### src/rtl/multicycle_controller.sv
// Multicycle RV32I control FSM: sequences the shared ALU, the unified memory and the register file.
// It stalls on MemReady in FETCH, MEMREAD and MEMWRITE unless MEM_HANDSHAKE is 0.
module multicycle_controller #(
  parameter bit MEM_HANDSHAKE = 1'b1
) (
  input  logic       clk,
  input  logic       reset,
  input  logic [6:0] op,
  input  logic [2:0] funct3,
  input  logic       funct7b5,
  input  logic       LogOut,
  input  logic       MemReady,
  output logic       PCWrite,
  output logic       AdrSrc,
  output logic       MemWrite,
  output logic       IRWrite,
  output logic [1:0] ResultSrc,
  output logic [1:0] ALUSrcA,
  output logic [1:0] ALUSrcB,
  output logic       RegWrite,
  output logic [2:0] ImmSrc,
  output logic [3:0] ALUControl,
  output logic       Illegal
);

  localparam logic [6:0] OP_LOAD   = 7'b0000011;
  localparam logic [6:0] OP_STORE  = 7'b0100011;
  localparam logic [6:0] OP_R      = 7'b0110011;
  localparam logic [6:0] OP_I      = 7'b0010011;
  localparam logic [6:0] OP_BRANCH = 7'b1100011;
  localparam logic [6:0] OP_JAL    = 7'b1101111;
  localparam logic [6:0] OP_LUI    = 7'b0110111;

  localparam logic [3:0] ALU_ADD  = 4'b0000;
  localparam logic [3:0] ALU_SUB  = 4'b0001;
  localparam logic [3:0] ALU_AND  = 4'b0010;
  localparam logic [3:0] ALU_OR   = 4'b0011;
  localparam logic [3:0] ALU_XOR  = 4'b0100;
  localparam logic [3:0] ALU_SLT  = 4'b0101;
  localparam logic [3:0] ALU_SLTU = 4'b0110;
  localparam logic [3:0] ALU_SLL  = 4'b0111;
  localparam logic [3:0] ALU_SRL  = 4'b1000;
  localparam logic [3:0] ALU_SRA  = 4'b1001;

  localparam logic [1:0] ALUOP_ADD   = 2'b00;
  localparam logic [1:0] ALUOP_SUB   = 2'b01;
  localparam logic [1:0] ALUOP_FUNCT = 2'b10;

  typedef enum logic [3:0] {
    FETCH, DECODE, MEMADR, MEMREAD, MEMWB, MEMWRITE,
    EXECR, EXECI, ALUWB, BRANCH, JAL, LUI
  } state_t;

  state_t     state, state_next;
  logic       mem_ready;
  logic       pc_write, adr_src, mem_write, ir_write, reg_write, illegal_op;
  logic [1:0] result_src, alu_src_a, alu_src_b, alu_op;

  assign mem_ready = MemReady | ~MEM_HANDSHAKE;

  // State register; reset aborts any instruction in flight.
  always_ff @(posedge clk or posedge reset) begin
    if (reset) state <= FETCH;
    else       state <= state_next;
  end

  // Next state and per-state datapath controls.
  always_comb begin
    state_next = state;
    pc_write   = 1'b0;
    adr_src    = 1'b0;
    mem_write  = 1'b0;
    ir_write   = 1'b0;
    reg_write  = 1'b0;
    illegal_op = 1'b0;
    result_src = 2'b00;
    alu_src_a  = 2'b00;
    alu_src_b  = 2'b00;
    alu_op     = ALUOP_ADD;
    case (state)
      FETCH: begin
        alu_src_b  = 2'b10;
        result_src = 2'b10;
        ir_write   = mem_ready;
        pc_write   = mem_ready;
        if (mem_ready) state_next = DECODE;
      end
      DECODE: begin
        // Precompute PC-relative target into ALUOut for branch/jal.
        alu_src_a = 2'b01;
        alu_src_b = 2'b01;
        case (op)
          OP_LOAD, OP_STORE: state_next = MEMADR;
          OP_R:              state_next = EXECR;
          OP_I:              state_next = EXECI;
          OP_BRANCH:         state_next = BRANCH;
          OP_JAL:            state_next = JAL;
          OP_LUI:            state_next = LUI;
          default: begin
            state_next = FETCH;
            illegal_op = 1'b1;
          end
        endcase
      end
      MEMADR: begin
        alu_src_a  = 2'b10;
        alu_src_b  = 2'b01;
        state_next = op[5] ? MEMWRITE : MEMREAD;
      end
      MEMREAD: begin
        adr_src = 1'b1;
        if (mem_ready) state_next = MEMWB;
      end
      MEMWB: begin
        result_src = 2'b01;
        reg_write  = 1'b1;
        state_next = FETCH;
      end
      MEMWRITE: begin
        adr_src   = 1'b1;
        mem_write = 1'b1;
        if (mem_ready) state_next = FETCH;
      end
      EXECR: begin
        alu_src_a  = 2'b10;
        alu_op     = ALUOP_FUNCT;
        state_next = ALUWB;
      end
      EXECI: begin
        alu_src_a  = 2'b10;
        alu_src_b  = 2'b01;
        alu_op     = ALUOP_FUNCT;
        state_next = ALUWB;
      end
      ALUWB: begin
        reg_write  = 1'b1;
        state_next = FETCH;
      end
      BRANCH: begin
        alu_src_a  = 2'b10;
        alu_op     = ALUOP_SUB;
        pc_write   = LogOut;
        state_next = FETCH;
      end
      JAL: begin
        // Redirect PC from ALUOut while computing the link value OldPC+4.
        alu_src_a  = 2'b01;
        alu_src_b  = 2'b10;
        pc_write   = 1'b1;
        state_next = ALUWB;
      end
      LUI: begin
        result_src = 2'b11;
        reg_write  = 1'b1;
        state_next = FETCH;
      end
      default: state_next = FETCH;
    endcase
  end

  // ALU operation select; funct7b5 only distinguishes sub for R-type.
  always_comb begin
    ALUControl = ALU_ADD;
    case (alu_op)
      ALUOP_ADD: ALUControl = ALU_ADD;
      ALUOP_SUB: ALUControl = ALU_SUB;
      default: begin
        case (funct3)
          3'b000:  ALUControl = (op[5] & funct7b5) ? ALU_SUB : ALU_ADD;
          3'b001:  ALUControl = ALU_SLL;
          3'b010:  ALUControl = ALU_SLT;
          3'b011:  ALUControl = ALU_SLTU;
          3'b100:  ALUControl = ALU_XOR;
          3'b101:  ALUControl = funct7b5 ? ALU_SRA : ALU_SRL;
          3'b110:  ALUControl = ALU_OR;
          default: ALUControl = ALU_AND;
        endcase
      end
    endcase
  end

  // Immediate format from opcode.
  always_comb begin
    ImmSrc = 3'b000;
    case (op)
      OP_STORE:  ImmSrc = 3'b001;
      OP_BRANCH: ImmSrc = 3'b010;
      OP_JAL:    ImmSrc = 3'b011;
      OP_LUI:    ImmSrc = 3'b100;
      default:   ImmSrc = 3'b000;
    endcase
  end

  // Enables are forced low while reset is held.
  assign PCWrite   = pc_write & ~reset;
  assign IRWrite   = ir_write & ~reset;
  assign MemWrite  = mem_write & ~reset;
  assign RegWrite  = reg_write & ~reset;
  assign Illegal   = illegal_op & ~reset;
  assign AdrSrc    = adr_src;
  assign ResultSrc = result_src;
  assign ALUSrcA   = alu_src_a;
  assign ALUSrcB   = alu_src_b;

endmodule

### config.mk
export PLATFORM = ihp-sg13g2
export DESIGN_NAME = multicycle_controller
export DESIGN_NICKNAME = d
export VERILOG_FILES = /design/src/rtl/multicycle_controller.sv
export SDC_FILE = /design/constraint.sdc
export NUM_CORES = 1
export LEC_CHECK = 0
export ABC_CLOCK_PERIOD_IN_PS = 850
export BUFFER_PORTS_ARGS = -buffer_cell sg13g2_buf_2
export CORE_MARGIN = 35
export CORE_UTILIZATION = 30
export CTS_CLUSTER_SIZE = 8
export DETAILED_ROUTE_END_ITERATION = 7
export PLACE_DENSITY_LB_ADDON = 0.2
export SLEW_MARGIN = 40
export SYNTH_ARGS = -nofsm -noshare
export SYNTH_HDL_FRONTEND = slang
export SYNTH_SLANG_ARGS = --single-unit
### constraint.sdc
create_clock -name clk -period 0.85 [get_ports clk]
set_input_delay 0.17 -clock clk [delete_from_list [all_inputs] [get_ports clk]]
set_output_delay 0.17 -clock clk [all_outputs]
set_load 0.01 [all_outputs]
==> results_tabular.tex, run 1 <==
\begin{tabular}{lr}
\hline
Metric & Value \\
\hline
\multicolumn{2}{l}{\textbf{Setup path}} \\
Crit-path most repeated cell & sg13g2\_buf\_1 \\
Capture instance of the worst register-to-register path & state[2] \\
CP Data Required Time & 680 ps \\
Crit-path cells & buf\_1, nor2b\_2, buf\_1, inv\_2, nand3b\_1, a21oi\_1, buf\_2 \\
Logic depth of the worst register-to-register path & 6 \\
CP Capture Type & output pin \\
Peak per-stage delay on the critical path & 220 ps \\
Highest fanout seen on the critical path & 7 \\
Start of the worst register-to-register path & state[1] \\
Critical path startpoint category & register \\
Arrival time of the worst setup path & 870 ps \\
Slowest library cell on the worst path & sg13g2\_dfrbpq\_2 \\
Combined buffer and inverter count along the critical path & 4 \\
Top Family by Delay on Critical Path & buffers and inverters \\
Setup slack, reg-to-reg & -130 ps \\
WS Path Type & register to output pin \\
\multicolumn{2}{l}{\textbf{Clock network}} \\
CTS Hold Buffers Added & 0 \\
Sink count of the clock tree & 4 \\
Cell chosen for the clock root & sg13g2\_buf\_2 \\
Number of CTS-inserted buffers & 3 \\
Worst skew pair latency & 130 ps \\
CTS max path bufs & 2 \\
Clock transition time at the flip-flop clock pins of the worst setup and hold paths & 30 ps \\
Clock tree from TritonCTS & done \\
H-tree Lvls & 1 \\
\multicolumn{2}{l}{\textbf{Global route}} \\
Wire length of the first global-routing pass & 7260 um \\
Grt ovf & 0 \\
Pin count of the biggest net entering global routing & 9 \\
Via count of the first global-routing pass & 1175 \\
Total GRT Usage & 3.51\% \\
Initial antenna violation count & 0 \\
\multicolumn{2}{l}{\textbf{STA}} \\
Relative max-transition margin & 92.8\% \\
Endpoints failing hold & 0 \\
Achievable clock frequency & 965 MHz \\
Final Max Tran Viols & 0 \\
Transition time at the pin with the least slew margin & 182 ps \\
Ratio of final minimum period to clock period & 122\% \\
Number of max-fanout violations in the final report & 0 \\
Unrepaired setup endpoints after global routing & yes \\
Minimum clock period & 1040 ps \\
Post-route setup TNS & -2630 ps \\
Setup Viol. Count Final & 23 \\
Worst clock skew & 2.44 ps \\
Slack of the critical path & -186 ps \\
\multicolumn{2}{l}{\textbf{Cells and area}} \\
Biggest regs & state (4) \\
Number of standard cells in the final layout excluding fillers & 216 \\
Share of layout cells above drive strength 1 & 40.3\% \\
Max FFs per register & 4 \\
Number of nets in the layout & 232 \\
Antenna Diode Count & 0 \\
Reg with most FFs & state \\
Area Growth Syn to Fin & 91.0\% \\
\multicolumn{2}{l}{\textbf{Floorplanning}} \\
Full die area & 18300 um2 \\
Std-Cell Rows & 16 \\
Number of tap instances & 0 \\
Initial core utilization & 32.5\% \\
Die outline height & 135 um \\
Horizontal extent of the die & 135 um \\
Core footprint & 3920 um2 \\
I/O pin count & 34 \\
\multicolumn{2}{l}{\textbf{Synth}} \\
Flip-flop and latch count after synthesis & 4 \\
Count of different cell masters after synthesis & 30 \\
Mean Syn Cell Area & 11.4 um2 \\
Cell count after synthesis & 112 \\
Net count of the mapped netlist & 127 \\
Sequential element share of the synthesized area & 15.4\% \\
Number of warning messages in the yosys log & 1 \\
Netlist area before placement & 1270 um2 \\
Commonest register cell after synthesis & sg13g2\_dfrbpq\_1 \\
\multicolumn{2}{l}{\textbf{Placement}} \\
Final HPWL DP & 3780 um \\
Pre-CTS WS & -94.0 ps \\
Number of placed cells counting well taps & 191 \\
Port bufs & 33 \\
Weighted congestion reported at the end of routability-driven placement & 0.524 \\
\multicolumn{2}{l}{\textbf{Power and ir drop}} \\
Cell Pwr Density & 628 nW/um2 \\
Peak ir drop on the vdd network & 5.81 mV \\
Leakage power of the design & 0.111 uW \\
\multicolumn{2}{l}{\textbf{Drt}} \\
Via count & 1177 \\
Average via count per standard cell & 5.45 \\
Iteration-0 DRC count of the detailed router & 42 \\
Number of iterations in the first detailed-routing pass & 4 \\
Final routed DRC violation total & 0 \\
Detailed-route wire length & 4980 um \\
Residual antenna-violating net count after detailed routing & 0 \\
Detailed-route wire length per cell & 23.0 um \\
\multicolumn{2}{l}{\textbf{Job}} \\
Count of max-cap constraint violations & 0 \\
\multicolumn{2}{l}{\textbf{Status}} \\
Status & complete, but fails checks \\
Violated checks & negative setup slack \\
\multicolumn{2}{l}{\textbf{Hold path}} \\
Critical hold path startpoint & MemReady \\
Hold Path Depth & 4 \\
Class of the most critical hold timing path & input pin to register \\
Hold path endpoint & state[0] \\
\hline
\end{tabular}
## layout by cell type (no fill, tap or decap), drive strengths merged, types with 6 or more instances in the layout
| master | Yosys | layout |
|---|---|---|
| a21oi | 12 | 12 |
| nor3 | 15 | 15 |
| nor2b | 6 | 6 |
| buf | 7 | 111 |
| inv | 6 | 6 |
| nand2b | 6 | 6 |
| nor4 | 7 | 7 |
| nand2 | 6 | 6 |
| nor2 | 10 | 10 |
## per-layer routing
metal,vias up,wire [um],GRT usage [%]
Metal1,613,-,-
Metal2,525,2770,9.15
Metal3,36,1990,5.08
Metal4,3,211,0.299
Metal5,-,6,0
## area by class of cell
type,count,area (um2)
Clock buffer,4,34.5
Fill cell,227,1490
Inverter,6,36.3
Multi-Input combinational cell,95,1080
Sequential cell,4,203
Timing Repair Buffer,107,1080
## tightest hold or removal path, cell delays in order
cell,delay (ps)
sg13g2_buf_2,70
sg13g2_or2_1,90
sg13g2_nor4_1,50
sg13g2_a21oi_1,40
## through the flow
step	hold slack (ps)	utilization [%]	power, uW	area [um2]
after floorplan	309	-	755	1300
after CTS	324	58.8	1470	2300
final	345	62.1	1530	2430
after global routing	367	62.1	1630	2430
after global placement	454	49.3	1140	1930
after detailed placement	450	49.3	1160	1930
## kinds of logic (layout without fill, tap and decap cells)
group | count (synthesis) | in the layout | share of synthesized area, %
compound gates | 26 | 26 | 21.4
flops | 4 | 4 | 15.4
buf+inv | 13 | 117 | 9.83
simple gates | 66 | 66 | 49.7
mux | 1 | 1 | 1.42
xor+xnor | 2 | 2 | 2.28
## repair_timing
action / CTS / global route
endpoints found under the setup margin: 20 / 23
pin swaps: 18 / 16
setup buffers: 18 / 4
gates resized for setup: 34 / 13
## worst max-delay path by stage
stage	startpoint	to	slack, ps	cells past startpoint
floorplan	state[3]	Illegal	5	4
global placement	op[3]	Illegal	-80	6
detailed placement	op[6]	ImmSrc[2]	-90	5
CTS	state[1]	PCWrite	-180	6
global route	state[1]	RegWrite	-250	7
finish	state[1]	RegWrite	-190	7
## synthesized netlist by cell type (2+ instances only)
cell type | n | area [um2]
sg13g2_a221oi_1 | 3 | 43.5
sg13g2_buf_1 | 3 | 21.8
sg13g2_nand3_1 | 2 | 18.1
sg13g2_or2_1 | 5 | 45.4
sg13g2_buf_8 | 2 | 47.2
sg13g2_xor2_1 | 2 | 29.0
sg13g2_nor3_1 | 14 | 127
sg13g2_a21o_1 | 5 | 63.5
sg13g2_dfrbpq_1 | 4 | 196
sg13g2_nor4_1 | 7 | 76.2
sg13g2_inv_1 | 6 | 32.7
sg13g2_nand2_1 | 6 | 43.5
sg13g2_nor2b_1 | 5 | 45.4
sg13g2_o21ai_1 | 5 | 45.4
sg13g2_nand2b_1 | 5 | 45.4
sg13g2_nor2_1 | 10 | 72.6
sg13g2_or4_1 | 2 | 29.0
sg13g2_nand3b_1 | 3 | 38.1
sg13g2_a21oi_1 | 12 | 109
## power by group
group / internal, uW / total (uW) / switching [uW]
combinational: 562 / 1060 / 499
sequential: 311 / 336 / 24.8
clock: 82.0 / 130 / 48.2
Power figures use the tool's default switching activity.
==> run 2, diff against run 1 <==
- ABC_CLOCK_PERIOD_IN_PS: 850 -> 1050
- CTS_BUF_LIST: unset -> sg13g2_buf_4 sg13g2_buf_8
- clock period: 0.85 -> 1.05 ns (I/O delays scaled with it)
==> results_tabular.tex, run 2 (synthesis gave the netlist of run 1 again) <==
\begin{tabular}{lr}
\hline
Metric & Value \\
\hline
\multicolumn{2}{l}{\textbf{Status}} \\
Status & complete, but fails checks \\
Violated checks & negative setup slack \\
\multicolumn{2}{l}{\textbf{Placement}} \\
Final HPWL DP & 3670 um (-2.9\%) \\
Weighted congestion reported at the end of routability-driven placement & 0.523 (-0.11\%) \\
Pre-CTS WS & 4.07 ps (+98.1 ps) \\
Post-placement cell area & 1680 um2 (-13\%) \\
Port bufs & 33 (unchanged) \\
\multicolumn{2}{l}{\textbf{Cells and area}} \\
Area Growth Syn to Fin & 58.4\% \\
Share of layout cells above drive strength 1 & 43.3\% (+3.0 points) \\
Most frequent cells in the layout & sg13g2\_buf\_2 (39), sg13g2\_buf\_1 (25), sg13g2\_a21oi\_1 (9), sg13g2\_nor3\_1 (8), sg13g2\_nor3\_2 (7) \\
Max FFs per register & 4 (unchanged) \\
Biggest regs & state (4) \\
Reg with most FFs & state \\
Layout Cell Area excl Fill & 2020 um2 (-17\%) \\
Number of nets in the layout & 195 (-16\%) \\
Antenna Diode Count & 0 (unchanged) \\
Most common library cell in the layout ignoring fill and taps & sg13g2\_buf\_2 \\
\multicolumn{2}{l}{\textbf{Global route}} \\
Initial antenna violation count & 0 (unchanged) \\
Pin count of the biggest net entering global routing & 8 (-1) \\
Grt ovf & 0 (unchanged) \\
Via count of the first global-routing pass & 1061 (-9.7\%) \\
Wire length of the first global-routing pass & 6370 um (-12\%) \\
Total GRT Usage & 3.08\% (-0.43 points) \\
\multicolumn{2}{l}{\textbf{Floorplanning}} \\
Core footprint & 3920 um2 (unchanged) \\
Horizontal extent of the die & 135 um (unchanged) \\
Die outline height & 135 um (unchanged) \\
Number of tap instances & 0 (unchanged) \\
Initial core utilization & 32.5\% (unchanged) \\
I/O pin count & 34 (unchanged) \\
Std-Cell Rows & 16 (unchanged) \\
Full die area & 18300 um2 (unchanged) \\
\multicolumn{2}{l}{\textbf{Setup path}} \\
Crit-path cells & nor2b\_2, nand2\_2, a221oi\_1, nand2b\_1, buf\_2 \\
Critical path startpoint category & register \\
Slowest library cell on the worst path & sg13g2\_dfrbpq\_2 \\
Peak per-stage delay on the critical path & 220 ps (about the same) \\
CP Data Required Time & 840 ps (+160 ps) \\
Arrival time of the worst setup path & 870 ps (about the same) \\
CP Capture Type & output pin \\
WS Path Type & register to output pin \\
Highest fanout seen on the critical path & 7 (unchanged) \\
\multicolumn{2}{l}{\textbf{STA}} \\
Endpoints failing hold & 0 (unchanged) \\
Setup Viol. Count Final & 7 (-70\%) \\
Transition time at the pin with the least slew margin & 159 ps (-22.3 ps) \\
Final Max Tran Viols & 0 (unchanged) \\
Relative max-transition margin & 93.6\% (+0.89 points) \\
Ratio of final minimum period to clock period & 103\% \\
Worst clock skew & 1.00 ps (-1.43 ps) \\
Unrepaired setup endpoints after global routing & yes \\
Minimum clock period & 1080 ps \\
Slack of the critical path & -31.2 ps (+155 ps) \\
Achievable clock frequency & 925 MHz \\
Number of max-fanout violations in the final report & 0 (unchanged) \\
\multicolumn{2}{l}{\textbf{Job}} \\
Count of max-cap constraint violations & 0 (unchanged) \\
\multicolumn{2}{l}{\textbf{Clock network}} \\
Sink count of the clock tree & 4 (unchanged) \\
Number of CTS-inserted buffers & 3 (unchanged) \\
Clock tree from TritonCTS & done \\
H-tree Lvls & 1 (unchanged) \\
Cell chosen for the clock root & sg13g2\_buf\_4 \\
Worst skew pair latency & 150 ps (+20 ps) \\
CTS max path bufs & 2 (unchanged) \\
Clock transition time at the flip-flop clock pins of the worst setup and hold paths & 30 ps (about the same) \\
\multicolumn{2}{l}{\textbf{Hold path}} \\
Class of the most critical hold timing path & input pin to register \\
\multicolumn{2}{l}{\textbf{Drt}} \\
Final routed DRC violation total & 0 (unchanged) \\
Detailed-route wire length & 4520 um (-9.1\%) \\
Residual antenna-violating net count after detailed routing & 0 (unchanged) \\
Number of iterations in the first detailed-routing pass & 4 (unchanged) \\
Via count & 1023 (-13\%) \\
Average via count per standard cell & 5.75 (+5.5\%) \\
Detailed-route wire length per cell & 25.4 um (+10\%) \\
Iteration-0 DRC count of the detailed router & 50 (+19\%) \\
\multicolumn{2}{l}{\textbf{Power and ir drop}} \\
Peak ir drop on the vdd network & 5.10 mV (-12\%) \\
Leakage power of the design & 0.124 uW (+13\%) \\
Cell Pwr Density & 585 nW/um2 (-6.8\%) \\
\hline
\end{tabular}
## run 2: per-layer routing
metal	routed length, um	vias up	GRT usage, %
Metal1	-	540	-
Metal2	2500	466	7.58
Metal3	1960	17	5.00
Metal4	71	0	0.0249
Metal5	0	-	0
## run 2: area by class of cell
cell class / count / area [um2]
fill: 275 / 1900
multi-input combinational: 95 / 1080
timing repair buffer: 70 / 659
sequential: 4 / 203
clock buffer: 3 / 43.5
inverter: 6 / 34.5
## run 2: timing repair
| item | in CTS | in global routing |
|---|---|---|
| gates resized for setup | 15 | 21 |
| hold buffers | 0 | 0 |
| endpoints found under the setup margin | 16 | 17 |
| setup buffers | 10 | 3 |
| gates cloned | 0 | 0 |
| pin swaps | 6 | 4 |
## run 2: report_power, final
| part | internal [uW] | switching [uW] |
|---|---|---|
| Clock | 103 | 35.1 |
| Sequential | 252 | 24.3 |
| Combinational | 388 | 378 |
## run 2: metrics by stage
stage | utilization, % | hold WS (ps) | setup TNS [ps] | instances | total power (uW)
6_report | 51.5 | 317 | -138 | 178 | 1180
5_1_grt | 51.5 | 328 | -614 | 178 | 1250
4_1_cts | 47.7 | 319 | -124 | 175 | 1110
3_5_place_dp | 42.9 | 457 | 0 | 162 | 884
3_3_place_gp | 42.9 | 454 | 0 | 162 | 873
2_1_floorplan | - | 349 | 0 | 112 | 600
## run 2: final timing paths
path / startpoint / end / slack, ps / cells past startpoint
max: state[1] / ALUControl[0] / -30 / 5
min: MemReady / state[2] / 320 / 3
max reg2reg: state[1] / state[2] / 60 / 6
min reg2reg: state[3] / state[0] / 490 / 3
max in group asynchronous: reset / state[3] / 490 / 3
min in group asynchronous: reset / state[2] / 540 / 3
## run 2: critical path, delay by kind of cell (launching register included)
kind                   cells  cell delay [ps]
buffers and inverters      1               80
flip-flops                 1              220
AO/OA/AOI/OAI              1              100
AND/OR/NAND/NOR            3              310
